===== config.mk =====
export PLATFORM = ihp-sg13g2
export DESIGN_NAME = nco_dither_sched
export DESIGN_NICKNAME = d
export VERILOG_FILES = /design/src/rtl/nco_dither_sched.sv
export SDC_FILE = /design/constraint.sdc
export NUM_CORES = 1
export LEC_CHECK = 0
export BUFFER_PORTS_ARGS = -buffer_cell sg13g2_buf_2
export CELL_PAD_IN_SITES_DETAIL_PLACEMENT = 1
export CELL_PAD_IN_SITES_GLOBAL_PLACEMENT = 1
export CORE_AREA = 24 24 166 99
export DETAILED_ROUTE_END_ITERATION = 10
export DIE_AREA = 0 0 190 123
export PLACE_DENSITY_LB_ADDON = 0.3
export RECOVER_POWER = 100
export REMOVE_ABC_BUFFERS = 1
export SYNTH_ARGS = -nofsm -noshare
export SYNTH_HDL_FRONTEND = slang
export SYNTH_SLANG_ARGS = --single-unit

===== constraint.sdc =====
create_clock -name clk -period 1.26 [get_ports clk]
set_input_delay 0.189 -clock clk [delete_from_list [all_inputs] [get_ports clk]]
set_output_delay 0.189 -clock clk [all_outputs]
set_load 0.02 [all_outputs]

===== src/rtl/nco_dither_sched.sv =====
// Dither source shared by NUM_CH NCO channels: one LFSR, round-robin grant
// arbitration, seed loading and an all-zero lockup guard.
module nco_dither_sched #(
    parameter int          NUM_CH    = 4,
    parameter int          OUT_SIZE  = 5,
    parameter int unsigned LSFR_POLY = 'b1110100000000000001,
    localparam int         LSFR_SIZE = $clog2(LSFR_POLY),
    localparam int         CH_W      = $clog2(NUM_CH)
) (
    input  logic                 clk,
    input  logic                 rst,
    input  logic [NUM_CH-1:0]    req,
    input  logic                 dither_en,
    input  logic                 seed_load,
    input  logic [LSFR_SIZE-1:0] seed,
    output logic [NUM_CH-1:0]    gnt,
    output logic                 dither_valid,
    output logic [OUT_SIZE-1:0]  dither_out,
    output logic [CH_W-1:0]      dither_ch,
    output logic                 lockup
);

    localparam logic [LSFR_SIZE-1:0] POLY_MASK = LSFR_POLY[LSFR_SIZE-1:0];
    localparam logic [LSFR_SIZE-1:0] LFSR_ONE  = LSFR_SIZE'(1);

    typedef enum logic [1:0] {ST_INIT, ST_RUN, ST_SEED} state_t;

    state_t                r_state;
    logic [LSFR_SIZE-1:0]  r_lfsr;
    logic [LSFR_SIZE-1:0]  r_seed;
    logic [CH_W-1:0]       r_ptr;
    logic [NUM_CH-1:0]     r_gnt;
    logic                  r_valid;
    logic [OUT_SIZE-1:0]   r_out;
    logic [CH_W-1:0]       r_ch;
    logic                  r_lockup;

    logic                  w_any;
    logic [CH_W-1:0]       w_idx;
    logic [CH_W-1:0]       w_ptr_nxt;
    logic [NUM_CH-1:0]     w_onehot;
    logic [LSFR_SIZE-1:0]  w_lfsr_nxt;

    // Walk offsets high-to-low so the requester closest to the pointer wins.
    always_comb begin
        int j;
        w_any = 1'b0;
        w_idx = '0;
        j     = 0;
        for (int k = NUM_CH - 1; k >= 0; k--) begin
            j = int'(r_ptr) + k;
            if (j >= NUM_CH) j = j - NUM_CH;
            if (req[j]) begin
                w_any = 1'b1;
                w_idx = j[CH_W-1:0];
            end
        end
    end

    assign w_ptr_nxt  = (w_idx == CH_W'(NUM_CH - 1)) ? '0 : w_idx + CH_W'(1);
    assign w_onehot   = NUM_CH'(1) << w_idx;
    assign w_lfsr_nxt = {r_lfsr[LSFR_SIZE-2:0], ^(r_lfsr & POLY_MASK)};

    always_ff @(posedge clk or negedge rst) begin
        if (!rst) begin
            r_state  <= ST_INIT;
            r_lfsr   <= LFSR_ONE;
            r_seed   <= '0;
            r_ptr    <= '0;
            r_gnt    <= '0;
            r_valid  <= 1'b0;
            r_out    <= '0;
            r_ch     <= '0;
            r_lockup <= 1'b0;
        end else begin
            r_gnt   <= '0;
            r_valid <= 1'b0;
            case (r_state)
                ST_INIT: r_state <= ST_RUN;
                ST_RUN: begin
                    if (seed_load) begin
                        r_state <= ST_SEED;
                        r_seed  <= seed;
                    end else if (r_lfsr == '0) begin
                        r_lfsr   <= LFSR_ONE;
                        r_lockup <= 1'b1;
                    end else if (dither_en && w_any) begin
                        r_gnt   <= w_onehot;
                        r_valid <= 1'b1;
                        r_ch    <= w_idx;
                        r_out   <= r_lfsr[LSFR_SIZE-1:LSFR_SIZE-OUT_SIZE];
                        r_lfsr  <= w_lfsr_nxt;
                        r_ptr   <= w_ptr_nxt;
                    end
                end
                ST_SEED: begin
                    r_state <= ST_RUN;
                    // A zero seed would freeze the LFSR; restart from 1 and flag it.
                    if (r_seed == '0) begin
                        r_lfsr   <= LFSR_ONE;
                        r_lockup <= 1'b1;
                    end else begin
                        r_lfsr <= r_seed;
                    end
                end
                default: r_state <= ST_INIT;
            endcase
        end
    end

    assign gnt          = r_gnt;
    assign dither_valid = r_valid;
    assign dither_out   = r_out;
    assign dither_ch    = r_ch;
    assign lockup       = r_lockup;

endmodule


==> impl_metrics.ini, run 1 <==
[run_status]
status = complete, no violations

[setup_path]
cp-end-kind = flop
critPathMaxStageDelay_ns = 0.21
cpMaxStageDelayCell = nand4_1
worstSetupStartpointType = flop
path_cells = nor4_2 -> nand4_1 -> o21ai_1 -> buf_4 -> buf_8 -> mux2_2
cp_max_fo = 8
rr_endpoint = dither_out[2]
regToRegSetupSlack_ns = 0.06
path_buf_inv = 2
critical_path_class = flop to flop
required_ns = 1.31
worstPathArrival_ns = 1.26
r2r-start = r_lfsr[17]
r2r.worst_path.cells = 6
cp_top_family = simple AND/OR/NAND/NOR gates

[power_and_ir_drop]
p_total_mw = 5.644
leakage_nw = 298.2
powerDensity_nw_per_um2 = 1043
peakVddDrop_uv = 6621

[drt]
drtPass1Iterations = 4
wirelength_um = 9300
drtIter0Drc = 56
ant_nets = 0
wl_per_cell_um = 30.39
vias = 1842
avgViaCountPerCell = 6.020
remaining_drc_errors = 0

[final_layout]
syn_to_final_growth_pct = 19.08
layout.nets = 334
drive_gt1_share_pct = 18.30
fillers = 665
utilization_pct = 53.22
antenna_cells = 0

[logic_synthesis]
synth_most_common_cell = dfrbpq_1
synth_top_flop_cell = dfrbpq_1
yosysUniqueCellTypes = 28
synth_warnings = 1
synth-seq-cells = 55
avgSynthCellArea_sq_um = 20.66
yosysSeqAreaShare_pct = 59.29
synthTopCellsByArea = dfrbpq_1, mux2_1, o21ai_1
synth_common_cells = dfrbpq_1, mux2_1, nor2_1, o21ai_1, inv_1
yosysTopAreaCellShare_pct = 59.29
synth_area_leader_cell = dfrbpq_1
synth_area_sq_um = 4545
syn_inst = 220

[floorplanning]
die_w_um = 190
die_y_um = 123
initial_utilization_pct = 44.69
fp.dieArea_sq_um = 23370
std_cell_rows = 19
core_sq_um = 10170
tap_cells = 0
boundaryPins = 40

[global_routing]
overflow = 0
grt_pass1_vias = 2058
gr-usage-all-layers_pct = 5.340
grt_max_degree = 9
grt_pass1_wl_um = 14030
antenna_found_initial = 0

[sta]
finalCritPeriodShare_pct = 95.55
min_period_ns = 1.204
drv_slew = 0
drv_fanout = 0
rsz0062_at_grt = true
worst_slew_pin_slew_ns = 0.2738
fmax_mhz = 830.6
maxSlewHeadroom_pct = 89.08
finClkSkew_ns = 0.002623
final_hold_viol_count = 0
setup_viol = 0

[cts]
clockBufferDepth = 2
numCtsBuffers = 9
htreeDepth = 3
holdBufCountCts = 0
numClockSinks = 55
clkLatencyLatePin_ns = 0.17
tritoncts = built
path_clk_slew_ns = 0.03
clock-root-buffer = buf_8

[min_path]
hold_path_depth = 2
min-delay-start = seed_load
hold_path_class = input port to flop
min_to = r_state[0]

[job]
drv_cap = 0

[placement]
place_hpwl_um = 7577
port_buffers = 39
gp_congestion = 0.4881
-- through the flow --
stage	setup WS, ns	hold slack [ns]	cells	instance area, sq um	setup TNS (ns)
after floorplan	-0.1672	0.2628	211	4433	-1.559
after global placement	0.003952	0.2783	293	5158	0
after detailed placement	0.01249	0.2909	293	5158	0
after CTS	0.01217	0.1775	303	5376	0
after global routing	-0.004494	0.1803	306	5412	-0.005243
final	0.05612	0.1907	306	5412	0
-- placed cells by master, fill, tap and decap left out, drive strengths merged --
cell,count
dfrbpq,55
nand2,7
nand2b,7
or4,1
a21o,3
mux2,34
a22oi,11
nand3,3
xor2,2
a21oi,3
buf,94
nand3b,1
nor2,20
o21ai,20
nand4,2
a221oi,2
inv,19
and2,3
nor4,10
xnor2,3
nor2b,3
nor3,3
-- where the power goes --
part	switching (mW)	internal, mW	total [mW]
clock	0.390	0.528	0.918
combinational	0.644	0.644	1.29
sequential	0.280	3.16	3.44
-- area by class of cell --
class	count	area [sq um]	area share [%]
Timing Repair Buffer	85	711.2	13.14
Multi-Input combinational cell	138	1691	31.24
Clock inverter	1	5.443	0.1006
Sequential cell	55	2694	49.78
Clock buffer	9	212.3	3.922
Inverter	18	97.98	1.810
-- how the worst max path moves through the flow --
stage / start / to / slack, ns / cells past startpoint
6_report: r_lfsr[17] / dither_out[2] / 0.06 / 6
5_1_grt: r_lfsr[17] / r_lfsr[4] / -0.004 / 6
4_1_cts: r_lfsr[13] / dither_ch[0] / 0.01 / 7
3_5_place_dp: r_lfsr[13] / dither_ch[0] / 0.01 / 7
3_3_place_gp: r_lfsr[3] / dither_out[0] / 0.004 / 7
2_1_floorplan: r_lfsr[16] / r_lfsr[0] / -0.17 / 5
-- repair_timing --
item	in CTS	in global routing
setup endpoints to repair	1	25
pin swaps	1	6
endpoints found under the hold margin	0	0
resized for setup	0	7
setup buffers	0	3
-- per-layer routing --
| metal | wire, um | global-route usage (%) | vias up |
|---|---|---|---|
| Metal5 | 0 | 0 | - |
| Metal4 | 23 | 0 | 0 |
| Metal3 | 4881 | 10.43 | 4 |
| Metal2 | 4395 | 10.91 | 845 |
| Metal1 | - | - | 993 |
-- logic make-up (layout without fill, tap and decap cells) --
logic type | after synthesis | in the layout | synth area share [%]
muxes | 34 | 34 | 13.85
AOI/OAI and AO/OA | 39 | 39 | 8.694
and+or+nand+nor | 60 | 60 | 11.94
xor gates and xnor gates | 5 | 5 | 1.597
buffers and inverters | 27 | 113 | 4.631
DFF | 55 | 55 | 59.29
-- flip-flops by register name, summed over array words and instances, names as in the netlist --
signal	cells
dither_out	5
r_lfsr	19
lockup	1
gnt	4
r_seed	19
dither_ch	2
r_ptr	2
r_state	2
dither_valid	1
Note: power is estimated with default switching activity, not from simulation.
==> inputs of run 2 (changes only) <==
--- a/config.mk
+++ b/config.mk
@@ -8,9 +8,9 @@
 export BUFFER_PORTS_ARGS = -buffer_cell sg13g2_buf_2
 export CELL_PAD_IN_SITES_DETAIL_PLACEMENT = 1
 export CELL_PAD_IN_SITES_GLOBAL_PLACEMENT = 1
-export CORE_AREA = 24 24 166 99
+export CORE_AREA = 24 24 173 102
 export DETAILED_ROUTE_END_ITERATION = 10
-export DIE_AREA = 0 0 190 123
+export DIE_AREA = 0 0 197 126
 export PLACE_DENSITY_LB_ADDON = 0.3
 export RECOVER_POWER = 100
 export REMOVE_ABC_BUFFERS = 1
==> constraint.sdc (replaced) <==
create_clock -name clk -period 1.1 [get_ports clk]
set_input_delay 0.165 -clock clk [delete_from_list [all_inputs] [get_ports clk]]
set_output_delay 0.165 -clock clk [all_outputs]
set_load 0.02 [all_outputs]
==> run 2 against run 1 <==
Compared with the run above: the run now ends with setup timing unresolved; clock power rose by 15%; first-iteration DRC count is 77% higher; global-route usage increased by 0.063 points; final area grew 10%; worst hold slack worse by 0.012 ns; die area rose by 6.2%; maximum frequency decreased by 2.1%; highest routed layer is now Metal5.
==> impl_metrics.ini, run 2 (same netlist as run 1, synthesis figures left out) <==
[run_status]
status = finished with violations
violations = setup timing

[setup_path]
cp-end-kind = flop
cpMaxStageDelayCell = dfrbpq_2
path_cells = nor4_2 -> nand4_1 -> buf_1 -> o21ai_1 -> buf_4 -> buf_8 -> mux2_2
cp_max_fo = 4
path_buf_inv = 3
worstSetupStartpointType = flop
critical_path_class = flop to flop
cp_top_family = buffers and inverters
required_ns = 1.16
worstPathArrival_ns = 1.29
regToRegSetupSlack_ns = -0.13
critPathMaxStageDelay_ns = 0.19

[sta]
finClkSkew_ns = 0.003119
setup_viol = 29
final_hold_viol_count = 0
maxSlewHeadroom_pct = 89.73
finalCritPeriodShare_pct = 111.8
drv_slew = 0
worst_slew_pin_slew_ns = 0.2575
rsz0062_at_grt = true
worst_slack_ns = -0.1298
fmax_mhz = 813.2
drv_fanout = 0
min_period_ns = 1.230
fin_tns_setup_ns = -2.281

[final_layout]
multi_input_area_sq_um = 1767
most-common-layout-cells = buf_1, dfrbpq_1, buf_2
final_common_cell = buf_1
syn_to_final_growth_pct = 30.94
finalNonFillerCells = 350
utilization_pct = 55.69
drive_gt1_share_pct = 25.14
fillers = 683
regArea_sq_um = 2703
layout.nets = 378
stdcell_area_sq_um = 5951
antenna_cells = 0

[cts]
clkLatencyLatePin_ns = 0.18
numClockSinks = 55
clock-root-buffer = buf_8
clockBufferDepth = 2
path_clk_slew_ns = 0.03
holdBufCountCts = 0
numCtsBuffers = 9
tritoncts = built
htreeDepth = 3

[placement]
gp_congestion = 0.5021
placed_area_sq_um = 5460
place_hpwl_um = 7625
port_buffers = 39
post-place-cells = 333

[floorplanning]
core_sq_um = 10690
die_w_um = 197
std_cell_rows = 19
initial_utilization_pct = 42.53
die_y_um = 126
tap_cells = 0
boundaryPins = 40
fp.dieArea_sq_um = 24820

[power_and_ir_drop]
peakVddDrop_uv = 14950
pwr-share-seq_pct = 58.1
p_sw_share_pct = 23.74
leakage_nw = 300.3
power.share.clock_pct = 15.8
pwr-share-comb_pct = 26.1
switching_power_mw = 1.596
intPower_mw = 5.127
powerDensity_nw_per_um2 = 1130

[global_routing]
grt_max_degree = 9
grt_pass1_vias = 2241
overflow = 0
antenna_found_initial = 0
gr-usage-all-layers_pct = 5.403
grt_pass1_wl_um = 14960

[job]
drv_cap = 0

[drt]
avgViaCountPerCell = 5.940
wirelength_um = 9583
drtPass1Iterations = 5
drtIter0Drc = 99
vias = 2079
ant_nets = 0
remaining_drc_errors = 0
wl_per_cell_um = 27.38

[min_path]
hold_path_class = input port to flop
## run 2: routing by layer
metal / track usage [%] / routed length (um) / vias up
Metal1: - / - / 1084
Metal2: 14.05 / 5222 / 944
Metal3: 8.206 / 4106 / 49
Metal4: 0.07231 / 231 / 2
Metal5: 0 / 22 / -
## run 2: power groups by stage
stage	registers, mW	clock network, mW	logic, mW
after floorplan	3.93	0	0.869
after global placement	3.85	0	1.60
after detailed placement	3.88	0	1.67
after CTS	3.90	1.09	1.73
after global routing	3.97	1.16	1.95
final	3.90	1.06	1.76
## run 2: through the flow
| step | hold slack [ns] | power, mW | setup WS, ns |
|---|---|---|---|
| floorplan | 0.2388 | 4.800 | -0.3272 |
| global placement | 0.2865 | 5.455 | -0.1922 |
| detailed placement | 0.2919 | 5.550 | -0.1930 |
| CTS | 0.1625 | 6.722 | -0.09334 |
| global route | 0.1558 | 7.074 | -0.1981 |
| finish | 0.1784 | 6.724 | -0.1298 |
## run 2: layout make-up
class / count / area share [%]
Clock buffer: 9 / 3.567
Clock inverter: 1 / 0.09146
Inverter: 18 / 1.677
Multi-Input combinational cell: 138 / 29.70
Sequential cell: 55 / 45.43
Timing Repair Buffer: 129 / 19.54
## run 2: what timing repair did
item | in CTS | in global routing
setup buffers | 6 | 4
resized for setup | 19 | 24
pin swaps | 9 | 8
setup endpoints to repair | 30 | 33
## run 2: worst paths after layout
path                         startpoint             to  depth (start not counted)
max in group asynchronous           rst     r_lfsr[14]                          3
hold reg to reg            dither_ch[1]   dither_ch[1]                          2
setup reg to reg             r_lfsr[13]  dither_out[2]                          7
hold / removal                  seed[6]      r_seed[6]                          2
setup / recovery             r_lfsr[13]  dither_out[2]                          7
min in group asynchronous           rst      r_seed[3]                          1
==> inputs of run 3 (changes only) <==
--- a/config.mk
+++ b/config.mk
@@ -5,12 +5,13 @@
 export SDC_FILE = /design/constraint.sdc
 export NUM_CORES = 1
 export LEC_CHECK = 0
+export ABC_AREA = 1
 export BUFFER_PORTS_ARGS = -buffer_cell sg13g2_buf_2
 export CELL_PAD_IN_SITES_DETAIL_PLACEMENT = 1
 export CELL_PAD_IN_SITES_GLOBAL_PLACEMENT = 1
-export CORE_AREA = 24 24 173 102
+export CORE_AREA = 24 24 182 107
 export DETAILED_ROUTE_END_ITERATION = 10
-export DIE_AREA = 0 0 197 126
+export DIE_AREA = 0 0 206 131
 export PLACE_DENSITY_LB_ADDON = 0.3
 export RECOVER_POWER = 100
 export REMOVE_ABC_BUFFERS = 1
==> run 3 against run 2 <==
Compared with the run above: the flow still finishes with violations (setup timing); die area increased by 8.7%; maximum frequency increased by 1.8%; global-route usage is 0.26 points higher; flip-flop and latch count did not move; synthesized area rose by 10%; clock power barely moved; final area up 7.0%; power grew 28%; largest cell class unchanged; highest routed layer is now Metal4.
==> impl_metrics.ini, run 3 <==
[floorplanning]
std_cell_rows = 21
die_y_um = 131
initial_utilization_pct = 39.98
core_sq_um = 12540
fp.dieArea_sq_um = 26990
die_w_um = 206
tap_cells = 0
boundaryPins = 40

[sta]
setup_viol = 44
final_hold_viol_count = 0
worst_slack_ns = -0.1083
finClkSkew_ns = 0.002890
drv_fanout = 0
drv_slew = 0
worst_slew_pin_slew_ns = 0.2537
fmax_mhz = 827.6
finalCritPeriodShare_pct = 109.8
maxSlewHeadroom_pct = 89.88
rsz0062_at_grt = true
min_period_ns = 1.208

[global_routing]
grt_max_degree = 9
overflow = 0
antenna_found_initial = 0
grt_pass1_vias = 2831
gr-usage-all-layers_pct = 5.664
grt_pass1_wl_um = 17550

[final_layout]
final_common_cell = buf_1
layout.nets = 478
antenna_cells = 0
fillers = 895
drive_gt1_share_pct = 28.89
syn_to_final_growth_pct = 27.01
stdcell_area_sq_um = 6365
most-common-layout-cells = buf_1, dfrbpq_1, nor2_1, buf_2, inv_1
utilization_pct = 50.77

[job]
drv_cap = 0

[logic_synthesis]
syn_inst = 326
synth_most_common_cell = dfrbpq_1
yosysTopAreaCellShare_pct = 53.77
synthTopCellsByArea = dfrbpq_1, nor2_1, nand2_1
synth_top_flop_cell = dfrbpq_1
synth_area_leader_cell = dfrbpq_1
synth_common_cells = dfrbpq_1, nor2_1, nand2_1
synth_area_sq_um = 5011
avgSynthCellArea_sq_um = 15.37
synth-seq-cells = 55
yosysUniqueCellTypes = 21
yosysSeqAreaShare_pct = 53.77
synth_warnings = 1

[drt]
avgViaCountPerCell = 5.584
drtPass1Iterations = 4
drtIter0Drc = 115
wl_per_cell_um = 25.42
wirelength_um = 11440
ant_nets = 0
vias = 2513
remaining_drc_errors = 0

[cts]
numClockSinks = 55
path_clk_slew_ns = 0.03
htreeDepth = 3
tritoncts = built
clockBufferDepth = 2
holdBufCountCts = 0
clock-root-buffer = buf_8
clkLatencyLatePin_ns = 0.18
numCtsBuffers = 9

[setup_path]
required_ns = 1.16
critical_path_class = flop to flop
cp-end-kind = flop
worstPathArrival_ns = 1.27
critPathMaxStageDelay_ns = 0.20
path_cells = buf_8 -> nor2_2 -> buf_2 -> buf_2 -> nor3_2 -> nor2_2 -> nand2_2 -> nand2_2 -> nand2_2 -> nand2_2 -> buf_1 -> mux2_1
critical_path.most_common_cell = nand2_2
worstSetupStartpointType = flop
cpMaxStageDelayCell = dfrbpq_2
cp_max_fo = 6

[placement]
placed_area_sq_um = 5788
gp_congestion = 0.5084
port_buffers = 39
place_hpwl_um = 8907

[power_and_ir_drop]
leakage_nw = 378.0
peakVddDrop_uv = 30830
powerDensity_nw_per_um2 = 1352

[run_status]
status = finished with violations
violations = setup timing

[min_path]
hold_path_class = input port to flop
## run 3: kinds of logic (layout without fill, tap and decap cells)
logic type,Yosys count,count (layout),share of synthesized area [%]
AO/OA/AOI/OAI,63,63,11.40
XOR/XNOR,6,6,1.738
buffers and inverters,51,175,7.748
flip-flops,55,55,53.77
multiplexers,3,3,1.086
AND/OR/NAND/NOR,148,148,24.26
## run 3: final timing paths
path	from	endpoint	slack [ns]	cells after the start
max	r_ptr[0]	dither_ch[0]	-0.11	12
min	seed[11]	r_seed[11]	0.16	3
max reg2reg	r_ptr[0]	dither_ch[0]	-0.11	12
min reg2reg	r_state[0]	r_state[0]	0.27	1
max in group asynchronous	rst	gnt[1]	0.30	3
min in group asynchronous	rst	r_seed[2]	0.40	2
## run 3: critical path: cells and delay by family (launching register included)
family / cells / cell delay, ns
AND/OR/NAND/NOR: 7 / 0.45
multiplexers: 1 / 0.11
flip-flops: 1 / 0.20
buffers and inverters: 4 / 0.33
## run 3: what timing repair did
item | 4_1_cts | 5_1_grt
hold endpoints to repair | 0 | 0
pin swaps | 11 | 16
setup buffers | 7 | 12
setup endpoints to repair | 29 | 36
resized for setup | 26 | 43
gates cloned | 0 | 0
## run 3: area by class of cell
| type | instances | area (sq um) | share of cell area (%) |
|---|---|---|---|
| Timing Repair Buffer | 128 | 1127 | 17.70 |
| Clock buffer | 9 | 212.3 | 3.335 |
| Clock inverter | 1 | 5.443 | 0.08552 |
| Multi-Input combinational cell | 220 | 2112 | 33.18 |
| Inverter | 37 | 205.0 | 3.221 |
| Sequential cell | 55 | 2703 | 42.47 |
## run 3: layer usage
metal   global-route usage (%)  vias to the layer above  wire length (um)
Metal2                   11.42                     1159              5290
Metal3                   11.18                       28              6032
Metal5                       0                        -                 0
Metal4                       0                        0               116
Metal1                       -                     1326                 -
## run 3: through the flow
step | instances | setup slack, ns | hold WS, ns | setup TNS [ns] | total power, mW
6_report | 450 | -0.1083 | 0.1622 | -1.805 | 8.608
5_1_grt | 450 | -0.2058 | 0.1467 | -7.025 | 9.158
4_1_cts | 438 | -0.07550 | 0.1512 | -1.405 | 8.353
3_5_place_dp | 421 | -0.1151 | 0.2607 | -1.772 | 6.964
3_3_place_gp | 421 | -0.04697 | 0.2610 | -0.2231 | 6.826
2_1_floorplan | 312 | -0.4484 | 0.2439 | -8.766 | 5.717
## run 3: power by group
group          internal (mW)  total, mW  switching, mW
sequential              3.86       4.14          0.278
combinational           1.43       3.38           1.96
clock                  0.605       1.09          0.481
total                   5.89       8.61           2.72
